<file path="config.mk">
export PLATFORM = ihp-sg13g2
export DESIGN_NAME = instruction_fetch_sequencer_flat
export DESIGN_NICKNAME = d
export VERILOG_FILES = /design/src/rtl/instruction_fetch_sequencer_pkg.sv /design/src/rtl/instruction_fetch_sequencer_if.sv /design/src/rtl/instruction_fetch_sequencer_wait_timer.sv /design/src/rtl/instruction_fetch_sequencer.sv /design/src/flat_wrapper.sv
export SDC_FILE = /design/constraint.sdc
export NUM_CORES = 1
export LEC_CHECK = 0
export ABC_AREA = 0
export BUFFER_PORTS_ARGS = -buffer_cell sg13g2_buf_2
export CORE_MARGIN = 20
export CORE_UTILIZATION = 40
export CTS_CLUSTER_SIZE = 8
export DETAILED_ROUTE_END_ITERATION = 6
export MAX_ROUTING_LAYER = Metal4
export PLACE_DENSITY = 0.75
export SKIP_CTS_REPAIR_TIMING = 1
export SYNTH_ARGS = -nofsm -noshare
export SYNTH_HDL_FRONTEND = slang
export SYNTH_SLANG_ARGS = --single-unit
</file>
<file path="constraint.sdc">
create_clock -name Clock -period 3.95 [get_ports Clock]
set_clock_uncertainty 0.2 [all_clocks]
set_input_delay 0 -clock Clock [delete_from_list [all_inputs] [get_ports Clock]]
set_output_delay 0 -clock Clock [all_outputs]
set_load 0.01 [all_outputs]
</file>
<file path="src/rtl/instruction_fetch_sequencer_pkg.sv">
// Shared types and register-file control codes for the instruction fetch sequencer.
// Optional feature macro: FETCH_TIMEOUT_EN adds the ERROR state.
package fetch_pkg;

  typedef enum logic [2:0] {
    IDLE  = 3'd0,
    RD_LO = 3'd1,
    RD_HI = 3'd2,
    VALID = 3'd3,
    DRAIN = 3'd4
`ifdef FETCH_TIMEOUT_EN
    , ERROR = 3'd5
`endif
  } state_t;

  // Address register file FunSel codes
  localparam logic [2:0] FUN_DEC  = 3'b000;
  localparam logic [2:0] FUN_INC  = 3'b001;
  localparam logic [2:0] FUN_LOAD = 3'b010;
  localparam logic [2:0] FUN_CLR  = 3'b011;

  // Active-low register enables {PC,AR,SP}
  localparam logic [2:0] REGSEL_NONE = 3'b111;
  localparam logic [2:0] REGSEL_PC   = 3'b011;

  localparam logic [1:0] OUTSEL_PC = 2'b00;

  // States in which a memory read is outstanding
  function automatic logic is_wait(input state_t s);
    return (s == RD_LO) || (s == RD_HI) || (s == DRAIN);
  endfunction

endpackage

</file>
<file path="src/rtl/instruction_fetch_sequencer_if.sv">
// Fetch-side bus: control inputs, register-file controls, memory read port, decoder handshake.
// FetchErr exists only when FETCH_TIMEOUT_EN is defined.
interface instruction_fetch_sequencer_if #(
  parameter int ADDR_W = 16,
  parameter int DATA_W = 8
);
  logic                  Start;
  logic                  Flush;
  logic [ADDR_W-1:0]     AddrIn;
  logic [1:0]            ArfOutDSel;
  logic [2:0]            ArfFunSel;
  logic [2:0]            ArfRegSel;
  logic [ADDR_W-1:0]     MemAddr;
  logic                  MemReq;
  logic                  MemAck;
  logic [DATA_W-1:0]     MemData;
  logic [2*DATA_W-1:0]   Inst;
  logic                  InstValid;
  logic                  InstReady;
  logic                  Busy;
`ifdef FETCH_TIMEOUT_EN
  logic                  FetchErr;
`endif

  // Sequencer side
  modport master (
    input  Start, Flush, AddrIn, MemAck, MemData, InstReady,
    output ArfOutDSel, ArfFunSel, ArfRegSel, MemAddr, MemReq, Inst, InstValid, Busy
`ifdef FETCH_TIMEOUT_EN
    , output FetchErr
`endif
  );

  // Environment side (register file, memory, decoder)
  modport slave (
    output Start, Flush, AddrIn, MemAck, MemData, InstReady,
    input  ArfOutDSel, ArfFunSel, ArfRegSel, MemAddr, MemReq, Inst, InstValid, Busy
`ifdef FETCH_TIMEOUT_EN
    , input FetchErr
`endif
  );
endinterface

</file>
<file path="src/rtl/instruction_fetch_sequencer_wait_timer.sv">
// fetch_wait_timer: counts cycles spent waiting for MemAck; flags the last allowed wait cycle.
module fetch_wait_timer #(
  parameter int TIMEOUT_CYCLES = 255
) (
  input  logic Clock,
  input  logic ResetN,
  input  logic clr,
  input  logic inc,
  output logic expired
);
  localparam int CNT_W = $clog2(TIMEOUT_CYCLES + 1);

  logic [CNT_W-1:0] cnt;

  // Wait counter; a state change restarts the count
  always_ff @(posedge Clock or negedge ResetN) begin
    if (!ResetN)  cnt <= '0;
    else if (clr) cnt <= '0;
    else if (inc) cnt <= cnt + 1'b1;
  end

  // This wait cycle brings the count to TIMEOUT_CYCLES
  assign expired = inc && (cnt == CNT_W'(TIMEOUT_CYCLES - 1));
endmodule

</file>
<file path="src/rtl/instruction_fetch_sequencer.sv">
// Instruction fetch sequencer: reads two bytes at PC (little-endian), bumps PC through
// the address register file, and hands the 16-bit instruction to the decoder.
// Optional feature macro: FETCH_TIMEOUT_EN (wait timeout -> ERROR state, FetchErr output).
module instruction_fetch_sequencer
  import fetch_pkg::*;
#(
  parameter int ADDR_W         = 16,
  parameter int DATA_W         = 8,
  parameter int TIMEOUT_CYCLES = 255
) (
  input  logic                          Clock,
  input  logic                          ResetN,
  instruction_fetch_sequencer_if.master bus
);
  state_t                state, state_nxt;
  logic [2*DATA_W-1:0]   inst_q;
  logic                  cap_lo, cap_hi;
  logic [2:0]            fun_sel, reg_sel;
  logic                  expired;

`ifdef FETCH_TIMEOUT_EN
  fetch_wait_timer #(.TIMEOUT_CYCLES(TIMEOUT_CYCLES)) u_timer (
    .Clock   (Clock),
    .ResetN  (ResetN),
    .clr     (state_nxt != state),
    .inc     (is_wait(state) && !bus.MemAck),
    .expired (expired)
  );
`else
  assign expired = 1'b0;
`endif

  // State register
  always_ff @(posedge Clock or negedge ResetN) begin
    if (!ResetN) state <= IDLE;
    else         state <= state_nxt;
  end

  // Next state, byte capture strobes and the one-cycle PC increment on an accepted byte
  always_comb begin
    state_nxt = state;
    cap_lo    = 1'b0;
    cap_hi    = 1'b0;
    fun_sel   = FUN_DEC;
    reg_sel   = REGSEL_NONE;
    unique case (state)
      IDLE: if (!bus.Flush && bus.Start) state_nxt = RD_LO;
      RD_LO, RD_HI: begin
        if (bus.Flush) begin
          // An ack in the flush cycle completes the read, so nothing is left to drain
          state_nxt = bus.MemAck ? IDLE : DRAIN;
        end else if (bus.MemAck) begin
          fun_sel   = FUN_INC;
          reg_sel   = REGSEL_PC;
          cap_lo    = (state == RD_LO);
          cap_hi    = (state == RD_HI);
          state_nxt = (state == RD_LO) ? RD_HI : VALID;
        end else if (expired) begin
`ifdef FETCH_TIMEOUT_EN
          state_nxt = ERROR;
`endif
        end
      end
      VALID: begin
        if (bus.Flush)          state_nxt = IDLE;
        else if (bus.InstReady) state_nxt = bus.Start ? RD_LO : IDLE;
      end
      // The outstanding read cannot be retracted; Flush has nothing more to abort here
      DRAIN: begin
        if (bus.MemAck) state_nxt = IDLE;
        else if (expired) begin
`ifdef FETCH_TIMEOUT_EN
          state_nxt = ERROR;
`endif
        end
      end
`ifdef FETCH_TIMEOUT_EN
      ERROR: if (bus.Flush) state_nxt = IDLE;
`endif
      default: state_nxt = IDLE;
    endcase
  end

  // Instruction assembly: low byte first, high byte second
  always_ff @(posedge Clock or negedge ResetN) begin
    if (!ResetN) inst_q <= '0;
    else if (cap_lo) inst_q[DATA_W-1:0]        <= bus.MemData;
    else if (cap_hi) inst_q[2*DATA_W-1:DATA_W] <= bus.MemData;
  end

  assign bus.ArfOutDSel = OUTSEL_PC;
  assign bus.ArfFunSel  = fun_sel;
  assign bus.ArfRegSel  = reg_sel;
  assign bus.MemAddr    = bus.AddrIn;
  assign bus.MemReq     = is_wait(state);
  assign bus.Inst       = inst_q;
  assign bus.InstValid  = (state == VALID);
  assign bus.Busy       = (state != IDLE);
`ifdef FETCH_TIMEOUT_EN
  assign bus.FetchErr   = (state == ERROR);
`endif
endmodule

</file>
<file path="src/flat_wrapper.sv">
// flat-port wrapper written by rule: the top's interface ports become plain ports
module instruction_fetch_sequencer_flat import fetch_pkg::*;
#(
  parameter int ADDR_W         = 16,
  parameter int DATA_W         = 8,
  parameter int TIMEOUT_CYCLES = 255
)
  (Clock, ResetN, bus_Start, bus_Flush, bus_AddrIn, bus_MemAck, bus_MemData, bus_InstReady, bus_ArfOutDSel, bus_ArfFunSel, bus_ArfRegSel, bus_MemAddr, bus_MemReq, bus_Inst, bus_InstValid, bus_Busy);
  instruction_fetch_sequencer_if #(.ADDR_W(ADDR_W), .DATA_W(DATA_W)) bus_i ();
  input  logic Clock;
  input  logic ResetN;
  input wire logic [$bits(bus_i.Start)-1:0] bus_Start;
  input wire logic [$bits(bus_i.Flush)-1:0] bus_Flush;
  input wire logic [$bits(bus_i.AddrIn)-1:0] bus_AddrIn;
  input wire logic [$bits(bus_i.MemAck)-1:0] bus_MemAck;
  input wire logic [$bits(bus_i.MemData)-1:0] bus_MemData;
  input wire logic [$bits(bus_i.InstReady)-1:0] bus_InstReady;
  output wire logic [$bits(bus_i.ArfOutDSel)-1:0] bus_ArfOutDSel;
  output wire logic [$bits(bus_i.ArfFunSel)-1:0] bus_ArfFunSel;
  output wire logic [$bits(bus_i.ArfRegSel)-1:0] bus_ArfRegSel;
  output wire logic [$bits(bus_i.MemAddr)-1:0] bus_MemAddr;
  output wire logic [$bits(bus_i.MemReq)-1:0] bus_MemReq;
  output wire logic [$bits(bus_i.Inst)-1:0] bus_Inst;
  output wire logic [$bits(bus_i.InstValid)-1:0] bus_InstValid;
  output wire logic [$bits(bus_i.Busy)-1:0] bus_Busy;
  assign bus_i.Start = bus_Start;
  assign bus_i.Flush = bus_Flush;
  assign bus_i.AddrIn = bus_AddrIn;
  assign bus_i.MemAck = bus_MemAck;
  assign bus_i.MemData = bus_MemData;
  assign bus_i.InstReady = bus_InstReady;
  assign bus_ArfOutDSel = bus_i.ArfOutDSel;
  assign bus_ArfFunSel = bus_i.ArfFunSel;
  assign bus_ArfRegSel = bus_i.ArfRegSel;
  assign bus_MemAddr = bus_i.MemAddr;
  assign bus_MemReq = bus_i.MemReq;
  assign bus_Inst = bus_i.Inst;
  assign bus_InstValid = bus_i.InstValid;
  assign bus_Busy = bus_i.Busy;
  instruction_fetch_sequencer #(.ADDR_W(ADDR_W), .DATA_W(DATA_W), .TIMEOUT_CYCLES(TIMEOUT_CYCLES)) u_core (.Clock(Clock), .ResetN(ResetN), .bus(bus_i));
endmodule
</file>
Yosys cells after proc, flatten, opt, wreduce, memory -nomap -nowiden
Index checks and enable logic that the tools add are counted.
{"block": "totals", "register_bits": 19, "input_bits": 30, "output_inout_bits": 43, "elab_cells": 43}
{"block": "classes", "eq_ne": 8, "bitwise": 1, "mux": 22, "n_reduce_logical": 9}
{"cell": "two-way mux 3 bit", "count": 12}
{"cell": "case mux 3 bit (4 select lines)", "count": 1}
{"cell": "two-way mux 1 bit", "count": 9}
{"cell": "== test 3 x 2 -> 1 bit, second input constant", "count": 2}
{"cell": "inequality test 3 bit, second input constant", "count": 2}
{"cell": "AND reduction 4 bit", "count": 1}
{"cell": "== test 3 x 1 -> 1 bit, second input constant", "count": 1}
{"cell": "== test 3 bit, second input constant", "count": 1}
{"cell": "logical NOT 3 bit", "count": 1}
{"cell": "nonzero test 3 bit", "count": 1}
{"cell": "logical OR 1 bit", "count": 2}
{"cell": "inequality test 2 x 1 -> 1 bit, second input constant", "count": 1}
{"cell": "inequality test 2 bit, second input constant", "count": 1}
{"cell": "AND reduction 2 bit", "count": 1}
{"cell": "OR reduction 2 bit", "count": 1}
{"cell": "logical AND 1 bit", "count": 1}
{"cell": "logical NOT 1 bit", "count": 1}
{"cell": "NOT 1 bit", "count": 1}

Depth between registers and ports, before layout
Gate-level depths: netlist of run 1.
{"block": "logic_depth", "word_depth": 6, "depth_mapped": 6, "depth_no_buf": 5}

Worst setup path before layout of run 1
Ideal clock, no wire load.
{"block": "synth_path", "kind": "register to register", "startpoint": "reg u_core.state[1]", "endpoint": "reg u_core.state[1]", "path_stages_with_launch": 5, "path_slack_ns": 2.706, "path_buffers": 0, "arrival_ns": 0.926, "synth_period_minus_slack_ns": 1.244, "path_cell_list": "dfrbpq_1 > inv_8 > nor4_2 > nand2b_1 > nand2b_1"}
{"block": "synth_via", "elab_chain_len": 4, "word_cells_on_any_way": 12, "cone_classes": "8 x eq/ne; 1 x mux; 3 x reduce/logical"}
{"element": "from (decl)", "line_no": "instruction_fetch_sequencer.sv:15", "source": "state_t state, state_nxt;"}
{"element": "from (signal assigned)", "line_no": "instruction_fetch_sequencer.sv:36", "source": "else state <= state_nxt;"}
{"element": "== test 3 x 1 -> 1 bit / == test 3 x 2 -> 1 bit (equally long branches)", "line_no": "instruction_fetch_sequencer.sv:46", "source": "unique case (state)"}
{"element": "OR reduction 2 bit", "line_no": "instruction_fetch_sequencer.sv:46"}
{"element": "inequality test 3 bit (no source line)"}
{"element": "AND reduction 4 bit (no source line)"}
Several ways; a longest one is shown, not always the timed one.
A chain may end at the register's enable or synchronous reset.

Final worst setup path of run 1
{"block": "layout_path", "startpoint": "reg u_core.state[1]", "endpoint": "out bus_ArfRegSel[2]"}
{"block": "layout_via", "elab_chain_len": 3, "word_cells_on_any_way": 4, "cone_classes": "2 x eq/ne; 1 x mux; 1 x reduce/logical"}
{"element": "== test 3 x 1 -> 1 bit / == test 3 x 2 -> 1 bit (equally long branches)", "line_no": "instruction_fetch_sequencer.sv:46"}
{"element": "OR reduction 2 bit *", "line_no": "instruction_fetch_sequencer.sv:46"}
{"element": "two-way mux 3 bit *", "line_no": "instruction_fetch_sequencer.sv:46"}
{"element": "to (decl)", "line_no": "flat_wrapper.sv:20", "source": "output wire logic [$bits(bus_i.ArfRegSel)-1:0] bus_ArfRegSel;"}
Mark *: on every way between the ends. The rest lies on a longest branch, timed or not.

==> flow_summary.ini, run 1 <==
[floorplanning]
core_area_um2 = 4010
pin_count = 73
std_cell_rows = 16
die-area_um2 = 11400
die_h_um = 107
start_util_pct = 44.5
fp.dieW_um = 107
num_tap_cells = 0

[power]
combPwrFrac_pct = 35.3
p_switching_mw = 0.193
p_clk_share_pct = 8.7
p_sw_share_pct = 25.6
internal_power_mw = 0.563
irDropWorstVdd_mv = 3.68
p_leak_nw = 120
powerDensity_nw_per_um2 = 305
seqPwrFrac_pct = 56.0

[cells_and_area]
syn_to_final_growth_pct = 39.3
layout-drive-gt1-share_pct = 34.5
fin_util_pct = 62.0
num_antenna_cells = 0
fin_nets = 179

[clocking]
clk_pin_slew_ns = 0.05
cts_tree = done
cts_max_level = 2
cts_root_buffer = buf_2
cts_sinks = 19
cts_buffer_depth = 2
clk_latency_ns = 0.19
cts_made_buffers = 5

[route]
wl_per_cell_um = 31.1
ant_nets = 0
drt_iter0_drc = 54
drc_errors = 0
vias_per_cell = 5.64
firstDrtPassIters = 4
routed_wirelength_mm = 4.61
via_count = 834

[global_route]
grt_max_degree = 9
grt.total_usage_pct = 6.23
first_global_vias = 773
grt_overflow = 0
grt_pass1_wl_mm = 5.25
grt_antenna_before_repair = 0

[sta]
finalCritPeriodShare_pct = 39.1
max_freq_mhz = 648
slew_violations = 0
tns_ns = 0
worst_slew_pin_slew_ns = 0.274
max-slew-margin-rel_pct = 89.1
rsz0062_at_grt = no
drv_fanout = 0
hold_viol_final = 0
setup_viol_count_final = 0
fin_crit_ns = 1.54

[synth]
yosysMostFrequentCell = buf_1
synth.distinct_cells = 25
ys.flop_type = dfrbpq_1
yosys.area.top_type = dfrbpq_1
syn_avg_cell_area_um2 = 19.0
synth_commonest_cells = 22 x buf_1, 19 x dfrbpq_1, 9 x mux2_1, 8 x mux2_2, 4 x nand2_1
ys_ff_latch = 19
synth_area_um2 = 1780
yosysSeqAreaShare_pct = 52.2
yosysTopAreaCellShare_pct = 52.2
synth_area_leaders = dfrbpq_1 52%, mux2_1 9.2%, buf_1 9.0%
syn_inst = 94
ys_warn_count = 1

[setup_path]
critPathMaxFanout = 7
crit_path_end_kind = output pin
critPathLaunchType = register
crit_required_ns = 3.75
critPathArrivalTime_ns = 1.34
crit_type = reg -> out

[placement]
finalWeightedCongestion = 0.618
dpl.hpwl_mm = 2.85
port-buffer-count = 34

[worst_hold_path]
holdCritPathClass = in -> reg

[job]
maxCapViolCount = 0

[status]
status = finished clean
## sequential cells by signal (all words and copies together), names as in the netlist
name	cells
u_core.state	3
u_core.bus.Inst	16
## layer usage
metal / vias to the layer above / global-route usage (%) / wire length (um)
Metal1: 413 / - / -
Metal2: 391 / 12.1 / 2390
Metal3: 30 / 6.19 / 2120
Metal4: 0 / 0.348 / 91
Metal5: - / - / 0
## logic make-up (layout without fill, tap and decap cells)
family          after synthesis  count (layout)  synth area share, %
compound gates                8               8                 4.48
flops                        19              19                 52.2
simple gates                 21              21                 11.6
other cells                   2               6                0.815
buf+inv                      27              77                 12.7
mux                          17              17                 18.1
## cell usage in the layout (no fill, tap or decap), drive strengths merged
cell	n
dlygate4sd3	29
or4	1
a22oi	1
tielo	4
nor2b	3
tiehi	2
nor3	1
or2	1
dfrbpq	19
a21oi	3
buf	44
nor2	3
nand3b	1
nand3	2
a221oi	1
nand2b	4
o21ai	3
inv	4
nor4	1
mux2	17
nand2	4
## power groups by stage
stage	registers [mW]	logic (mW)	clock network, mW
floorplan	0.436	0.138	0
global placement	0.424	0.239	0
detailed placement	0.428	0.244	0
CTS	0.423	0.246	0.0672
global route	0.430	0.293	0.0751
finish	0.424	0.267	0.0660
## layout make-up
class | instances | area [um^2]
Fill cell | 186 | 1520
Sequential cell | 19 | 931
Timing Repair Buffer | 68 | 818
Multi-Input combinational cell | 46 | 610
Clock buffer | 5 | 45.4
Tie cell | 6 | 43.5
Inverter | 3 | 29.0
Clock inverter | 1 | 5.44
## worst max-delay path, stage by stage, from the launching register on
cell	delay [ns]
dfrbpq_1	0.27
nor2_1	0.19
nand2_1	0.12
or2_2	0.17
buf_1	0.18
nand2b_1	0.11
inv_1	0.04
buf_2	0.08
## stage by stage
step / hold slack [ns] / std cells / power, mW / setup WS, ns / instance area (um^2)
final: 0.00360 / 148 / 0.757 / 2.41 / 2480
after global routing: 0.0285 / 148 / 0.798 / 2.25 / 2480
after CTS: -0.256 / 119 / 0.737 / 2.41 / 2010
after detailed placement: -0.200 / 113 / 0.672 / 2.55 / 1960
after global placement: -0.200 / 113 / 0.663 / 2.57 / 1960
after floorplan: -0.147 / 98 / 0.574 / 2.71 / 1810
## worst paths after layout
kind / slack [ns] / start / cells past startpoint / endpoint
max reg2reg: 2.43 / u_core.state[1] / 5 / u_core.state[2]
max in group asynchronous: 3.06 / ResetN / 3 / u_core.bus.Inst[3]
min in group asynchronous: 0.20 / ResetN / 2 / u_core.bus.Inst[13]
max: 2.41 / u_core.state[1] / 7 / bus_ArfRegSel[2]
min: 0.004 / bus_InstReady / 5 / u_core.state[1]
min reg2reg: 0.13 / u_core.bus.Inst[5] / 1 / u_core.bus.Inst[5]
No activity file was read; power rests on OpenSTA's default activity.
==> run 2, diff against run 1 <==
--- a/config.mk
+++ b/config.mk
@@ -8,11 +8,11 @@
 export ABC_AREA = 0
 export BUFFER_PORTS_ARGS = -buffer_cell sg13g2_buf_2
 export CORE_MARGIN = 20
-export CORE_UTILIZATION = 40
+export CORE_UTILIZATION = 39
 export CTS_CLUSTER_SIZE = 8
 export DETAILED_ROUTE_END_ITERATION = 6
 export MAX_ROUTING_LAYER = Metal4
-export PLACE_DENSITY = 0.75
+export PLACE_DENSITY = 0.77
 export SKIP_CTS_REPAIR_TIMING = 1
 export SYNTH_ARGS = -nofsm -noshare
 export SYNTH_HDL_FRONTEND = slang
==> constraint.sdc (replaced) <==
create_clock -name Clock -period 1.4 [get_ports Clock]
set_clock_uncertainty 0.2 [all_clocks]
set_input_delay 0 -clock Clock [delete_from_list [all_inputs] [get_ports Clock]]
set_output_delay 0 -clock Clock [all_outputs]
set_load 0.01 [all_outputs]
==> run 2 against run 1 <==
Against the previous run: worst hold slack improved by 0.014 ns; cell area barely moved; critical path depth rose by 1; register-to-register slack got worse by 2.3 ns; non-clock buffer count rose by 1; flip-flop and latch count did not move; utilization fell by 4.5 points.
==> flow_summary.ini, run 2 (synthesis gave the netlist of run 1 again) <==
[global_route]
grt_pass1_wl_mm = 5.24
first_global_vias = 773
grt_overflow = 0
grt.total_usage_pct = 6.22
grt_max_degree = 9
grt_antenna_before_repair = 0

[power]
irDropWorstVdd_mv = 4.15
combPwrFrac_pct = 35.2
seqPwrFrac_pct = 56.2
p_switching_mw = 0.536
p_leak_nw = 138
powerDensity_nw_per_um2 = 855
p_clk_share_pct = 8.6
internal_power_mw = 1.59
p_sw_share_pct = 25.2

[sta]
max-slew-margin-rel_pct = 91.2
drv_fanout = 0
max_freq_mhz = 764
hold_viol_final = 0
fin_crit_ns = 1.31
tns_ns = 0
setup_viol_count_final = 0
worst_slew_pin_slew_ns = 0.221
rsz0062_at_grt = no
slew_violations = 0
finalCritPeriodShare_pct = 93.5

[clocking]
clk_latency_ns = 0.18
cts_buffer_depth = 2
cts_sinks = 19
clk_pin_slew_ns = 0.05
cts_tree = done
cts_made_buffers = 5
cts_max_level = 2
cts_root_buffer = buf_2

[floorplanning]
die_h_um = 108
core_area_um2 = 4320
std_cell_rows = 17
pin_count = 73
die-area_um2 = 11600
fp.dieW_um = 108
num_tap_cells = 0
start_util_pct = 41.3

[setup_path]
critPathMaxFanout = 8
r2r_slack_ns = 0.10
crit_type = in -> out
crit_path_end = bus_ArfRegSel[2]
r2r_end = u_core.bus.Inst[2]
rr_worst_depth = 5
crit_required_ns = 1.20
critPathArrivalTime_ns = 1.11
startpoint = bus_Flush
critPathLaunchType = input pin
crit_path_end_kind = output pin
reg2reg_from = u_core.state[1]

[route]
ant_nets = 0
firstDrtPassIters = 4
routed_wirelength_mm = 4.47
drc_errors = 0
via_count = 801
wl_per_cell_um = 30.0
drt_iter0_drc = 32
vias_per_cell = 5.38

[placement]
dpl.hpwl_mm = 2.84
place_area_um2 = 1970
finalWeightedCongestion = 0.630
port-buffer-count = 34

[cells_and_area]
fin_nets = 180
num_antenna_cells = 0
layout-drive-gt1-share_pct = 34.2
mostFrequentLayoutCells = 39 x buf_2, 28 x dlygate4sd3_1, 19 x dfrbpq_1
layout_commonest_cell = buf_2
largest_reg_flops = 16
design_area_um2 = 2480
syn_to_final_growth_pct = 39.2

[worst_hold_path]
holdCritPathClass = in -> reg

[status]
status = finished clean

[job]
maxCapViolCount = 0
[run 2: cell count changes in the layout (fill, tap and decap cells not counted)]
cell | previous run | this run
buf_1 | 5 | 7
dlygate4sd3_1 | 29 | 28
[run 2: power groups by stage]
stage | Clock, mW | Combinational [mW] | Sequential [mW]
after CTS | 0.191 | 0.701 | 1.20
after floorplan | 0 | 0.389 | 1.23
after detailed placement | 0 | 0.695 | 1.20
after global placement | 0 | 0.682 | 1.20
after global routing | 0.210 | 0.817 | 1.22
final | 0.183 | 0.747 | 1.19
[run 2: area by class of cell]
cell class                 instances  area [um^2]
clock buffer                       5         45.4
clock inverter                     1         5.44
fill                             220         1840
inverter                           3         29.0
multi-input combinational         46          610
sequential                        19          931
tie                                6         43.5
timing repair buffer              69          816
[run 2: per-stage QoR]
step / setup slack (ns) / total power, mW / util (%) / hold slack [ns] / std cells
2_1_floorplan: 0.156 / 1.62 / - / -0.147 / 98
3_3_place_gp: 0.201 / 1.88 / 45.7 / -0.200 / 115
3_5_place_dp: 0.121 / 1.90 / 45.7 / -0.200 / 115
4_1_cts: 0.106 / 2.09 / 46.8 / -0.258 / 121
5_1_grt: 0.0214 / 2.24 / 57.4 / 0.0201 / 149
6_report: 0.0915 / 2.12 / 57.4 / 0.0178 / 149
[run 2: worst min-delay path by stage]
stage | startpoint | end | cells after the start | slack (ns)
floorplan | bus_MemAck | u_core.state[2] | 1 | -0.15
global placement | bus_AddrIn[14] | bus_MemAddr[14] | 0 | -0.20
detailed placement | bus_AddrIn[14] | bus_MemAddr[14] | 0 | -0.20
CTS | bus_MemAck | u_core.state[2] | 2 | -0.26
global route | bus_InstReady | u_core.state[1] | 5 | 0.02
finish | bus_InstReady | u_core.state[1] | 5 | 0.02
[run 2: layer usage]
metal	wire [um]	GRT usage (%)	vias to the layer above
Metal4	68	0.217	0
Metal2	2110	11.1	369
Metal3	2300	7.06	18
Metal1	-	-	414
Metal5	0	-	-
[run 2: worst max-delay path: stages]
cell	delay [ns]
dlygate4sd3_1	0.36
buf_2	0.12
nand2b_2	0.13
nor4_2	0.10
buf_1	0.16
nand2b_1	0.12
inv_1	0.04
buf_2	0.08
==> run 3, diff against run 2 <==
--- a/config.mk
+++ b/config.mk
@@ -7,7 +7,6 @@
 export LEC_CHECK = 0
 export ABC_AREA = 0
 export BUFFER_PORTS_ARGS = -buffer_cell sg13g2_buf_2
-export CORE_MARGIN = 20
 export CORE_UTILIZATION = 39
 export CTS_CLUSTER_SIZE = 8
 export DETAILED_ROUTE_END_ITERATION = 6
==> run 3 against run 2 <==
Against the previous run: sequential power barely moved; cell area stayed put; largest power group unchanged; first-iteration DRC count is 38% higher; global-route usage shrank 0.25 points; combinational power fell by 2%; critical path type unchanged; flip-flop and latch count stayed put.
==> flow_summary.ini, run 3 (synthesis gave the netlist of run 1 again) <==
[cells_and_area]
largest_reg_flops = 16
fillers = 217
layout-drive-gt1-share_pct = 34.2
syn_to_final_growth_pct = 39.2
num_antenna_cells = 0
fin_util_pct = 57.4
mostFrequentLayoutCells = 39 x buf_2, 28 x dlygate4sd3_1, 19 x dfrbpq_1
layout_commonest_cell = buf_2
stdcell_count = 149
fin_nets = 180
design_area_um2 = 2480

[setup_path]
crit_type = in -> out
slowest_delay_ns = 0.37
crit_path_end = bus_ArfRegSel[2]
cp_common_cell = buf_2
rr_worst_depth = 5
critPathMaxFanout = 8
r2r_slack_ns = 0.13
crit_slowest_cell = dlygate4sd3_1
crit_required_ns = 1.20
reg2reg_from = u_core.state[1]
startpoint = bus_Flush
r2r_end = u_core.bus.Inst[0]
critical_path.cell_chain = dlygate4sd3_1 > buf_2 > nand2b_2 > nor4_2 > buf_1 > nand2b_1 > inv_1 > buf_2
critPathArrivalTime_ns = 1.14
cp_num_buf_inv = 5
critPathLaunchType = input pin
crit_path_end_kind = output pin
cp_top_family = buffers and inverters
cp.depth = 8

[global_route]
grt_overflow = 0
grt.total_usage_pct = 5.97
grt_max_degree = 9
grt_pass1_wl_mm = 4.87
first_global_vias = 763
grt_antenna_before_repair = 0

[placement]
port-buffer-count = 34
finalWeightedCongestion = 0.629
dp.cells = 115
place_area_um2 = 1970
dpl.hpwl_mm = 2.66

[clocking]
cts_made_buffers = 5
cts_max_level = 2
cts_tree = done
cts_sinks = 19
cts_root_buffer = buf_2
clk_latency_ns = 0.19
clk_pin_slew_ns = 0.06
cts_buffer_depth = 2

[route]
drt_iter0_drc = 44
ant_nets = 0
drt-metal2-wl_mm = 2.20
wl_per_cell_um = 29.2
route.metal3.wl_mm = 2.14
via_count = 792
drc_errors = 0
dr_wl_metal4_um = 17
firstDrtPassIters = 4
vias_per_cell = 5.32
routed_wirelength_mm = 4.36

[floorplanning]
start_util_pct = 41.3
fp.dieW_um = 103
die-area_um2 = 10500
die_h_um = 103
core_area_um2 = 4320
num_tap_cells = 0
pin_count = 73
std_cell_rows = 17

[power]
total_power_mw = 2.11
p_leak_nw = 138
powerDensity_nw_per_um2 = 851
irDropWorstVdd_mv = 2.51

[sta]
hold_viol_final = 0
fin_crit_ns = 1.34
slew_violations = 0
setup_viol_count_final = 0
whs_ns = 0.00175
max_freq_mhz = 746
worst_slew_pin_slew_ns = 0.228
drv_fanout = 0
max-slew-margin-rel_pct = 90.9
finalCritPeriodShare_pct = 95.7

[job]
maxCapViolCount = 0

[worst_hold_path]
holdCritPathClass = in -> reg

[status]
status = finished clean
## run 3: worst register-to-register path, delay by kind of cell, from the launching register on
family	cells	stage delay, ns
flops	1	0.28
simple gates	3	0.41
mux	1	0.14
buf+inv	1	0.13
## run 3: metrics by stage
stage,setup TNS [ns],setup WS [ns]
5_1_grt,-0.0401,-0.0401
6_report,0,0.0596
3_3_place_gp,0,0.203
2_1_floorplan,0,0.156
4_1_cts,0,0.0862
3_5_place_dp,0,0.138
## run 3: final cells by class
class                   count  area, um^2  area share (%)
multi-input cells          46         610            24.6
clock inverters             1        5.44           0.219
repair buffers             69         816            32.9
flip-flops and latches     19         931            37.5
clock buffers               5        45.4            1.83
tie cells                   6        43.5            1.76
inverters                   3        29.0            1.17
## run 3: per-layer routing
layer	share of wire, %	up-vias	GRT usage (%)
Metal1	-	412	-
Metal3	49	4	6.58
Metal5	0	-	-
Metal2	50	376	10.8
Metal4	0.39	0	0.278
## run 3: power breakdown
group	internal, mW	total [mW]	switching (mW)
clock network	0.0731	0.185	0.112
registers	1.09	1.19	0.106
logic	0.424	0.733	0.308
## run 3: worst min path at each step
stage	start	end	slack (ns)	cells after the start
floorplan	bus_MemAck	u_core.state[2]	-0.15	1
detailed placement	bus_AddrIn[12]	bus_MemAddr[12]	-0.20	0
global route	bus_InstReady	u_core.state[1]	0.04	5
global placement	bus_AddrIn[12]	bus_MemAddr[12]	-0.20	0
CTS	bus_MemAck	u_core.state[2]	-0.26	2
finish	bus_InstReady	u_core.state[1]	0.002	5
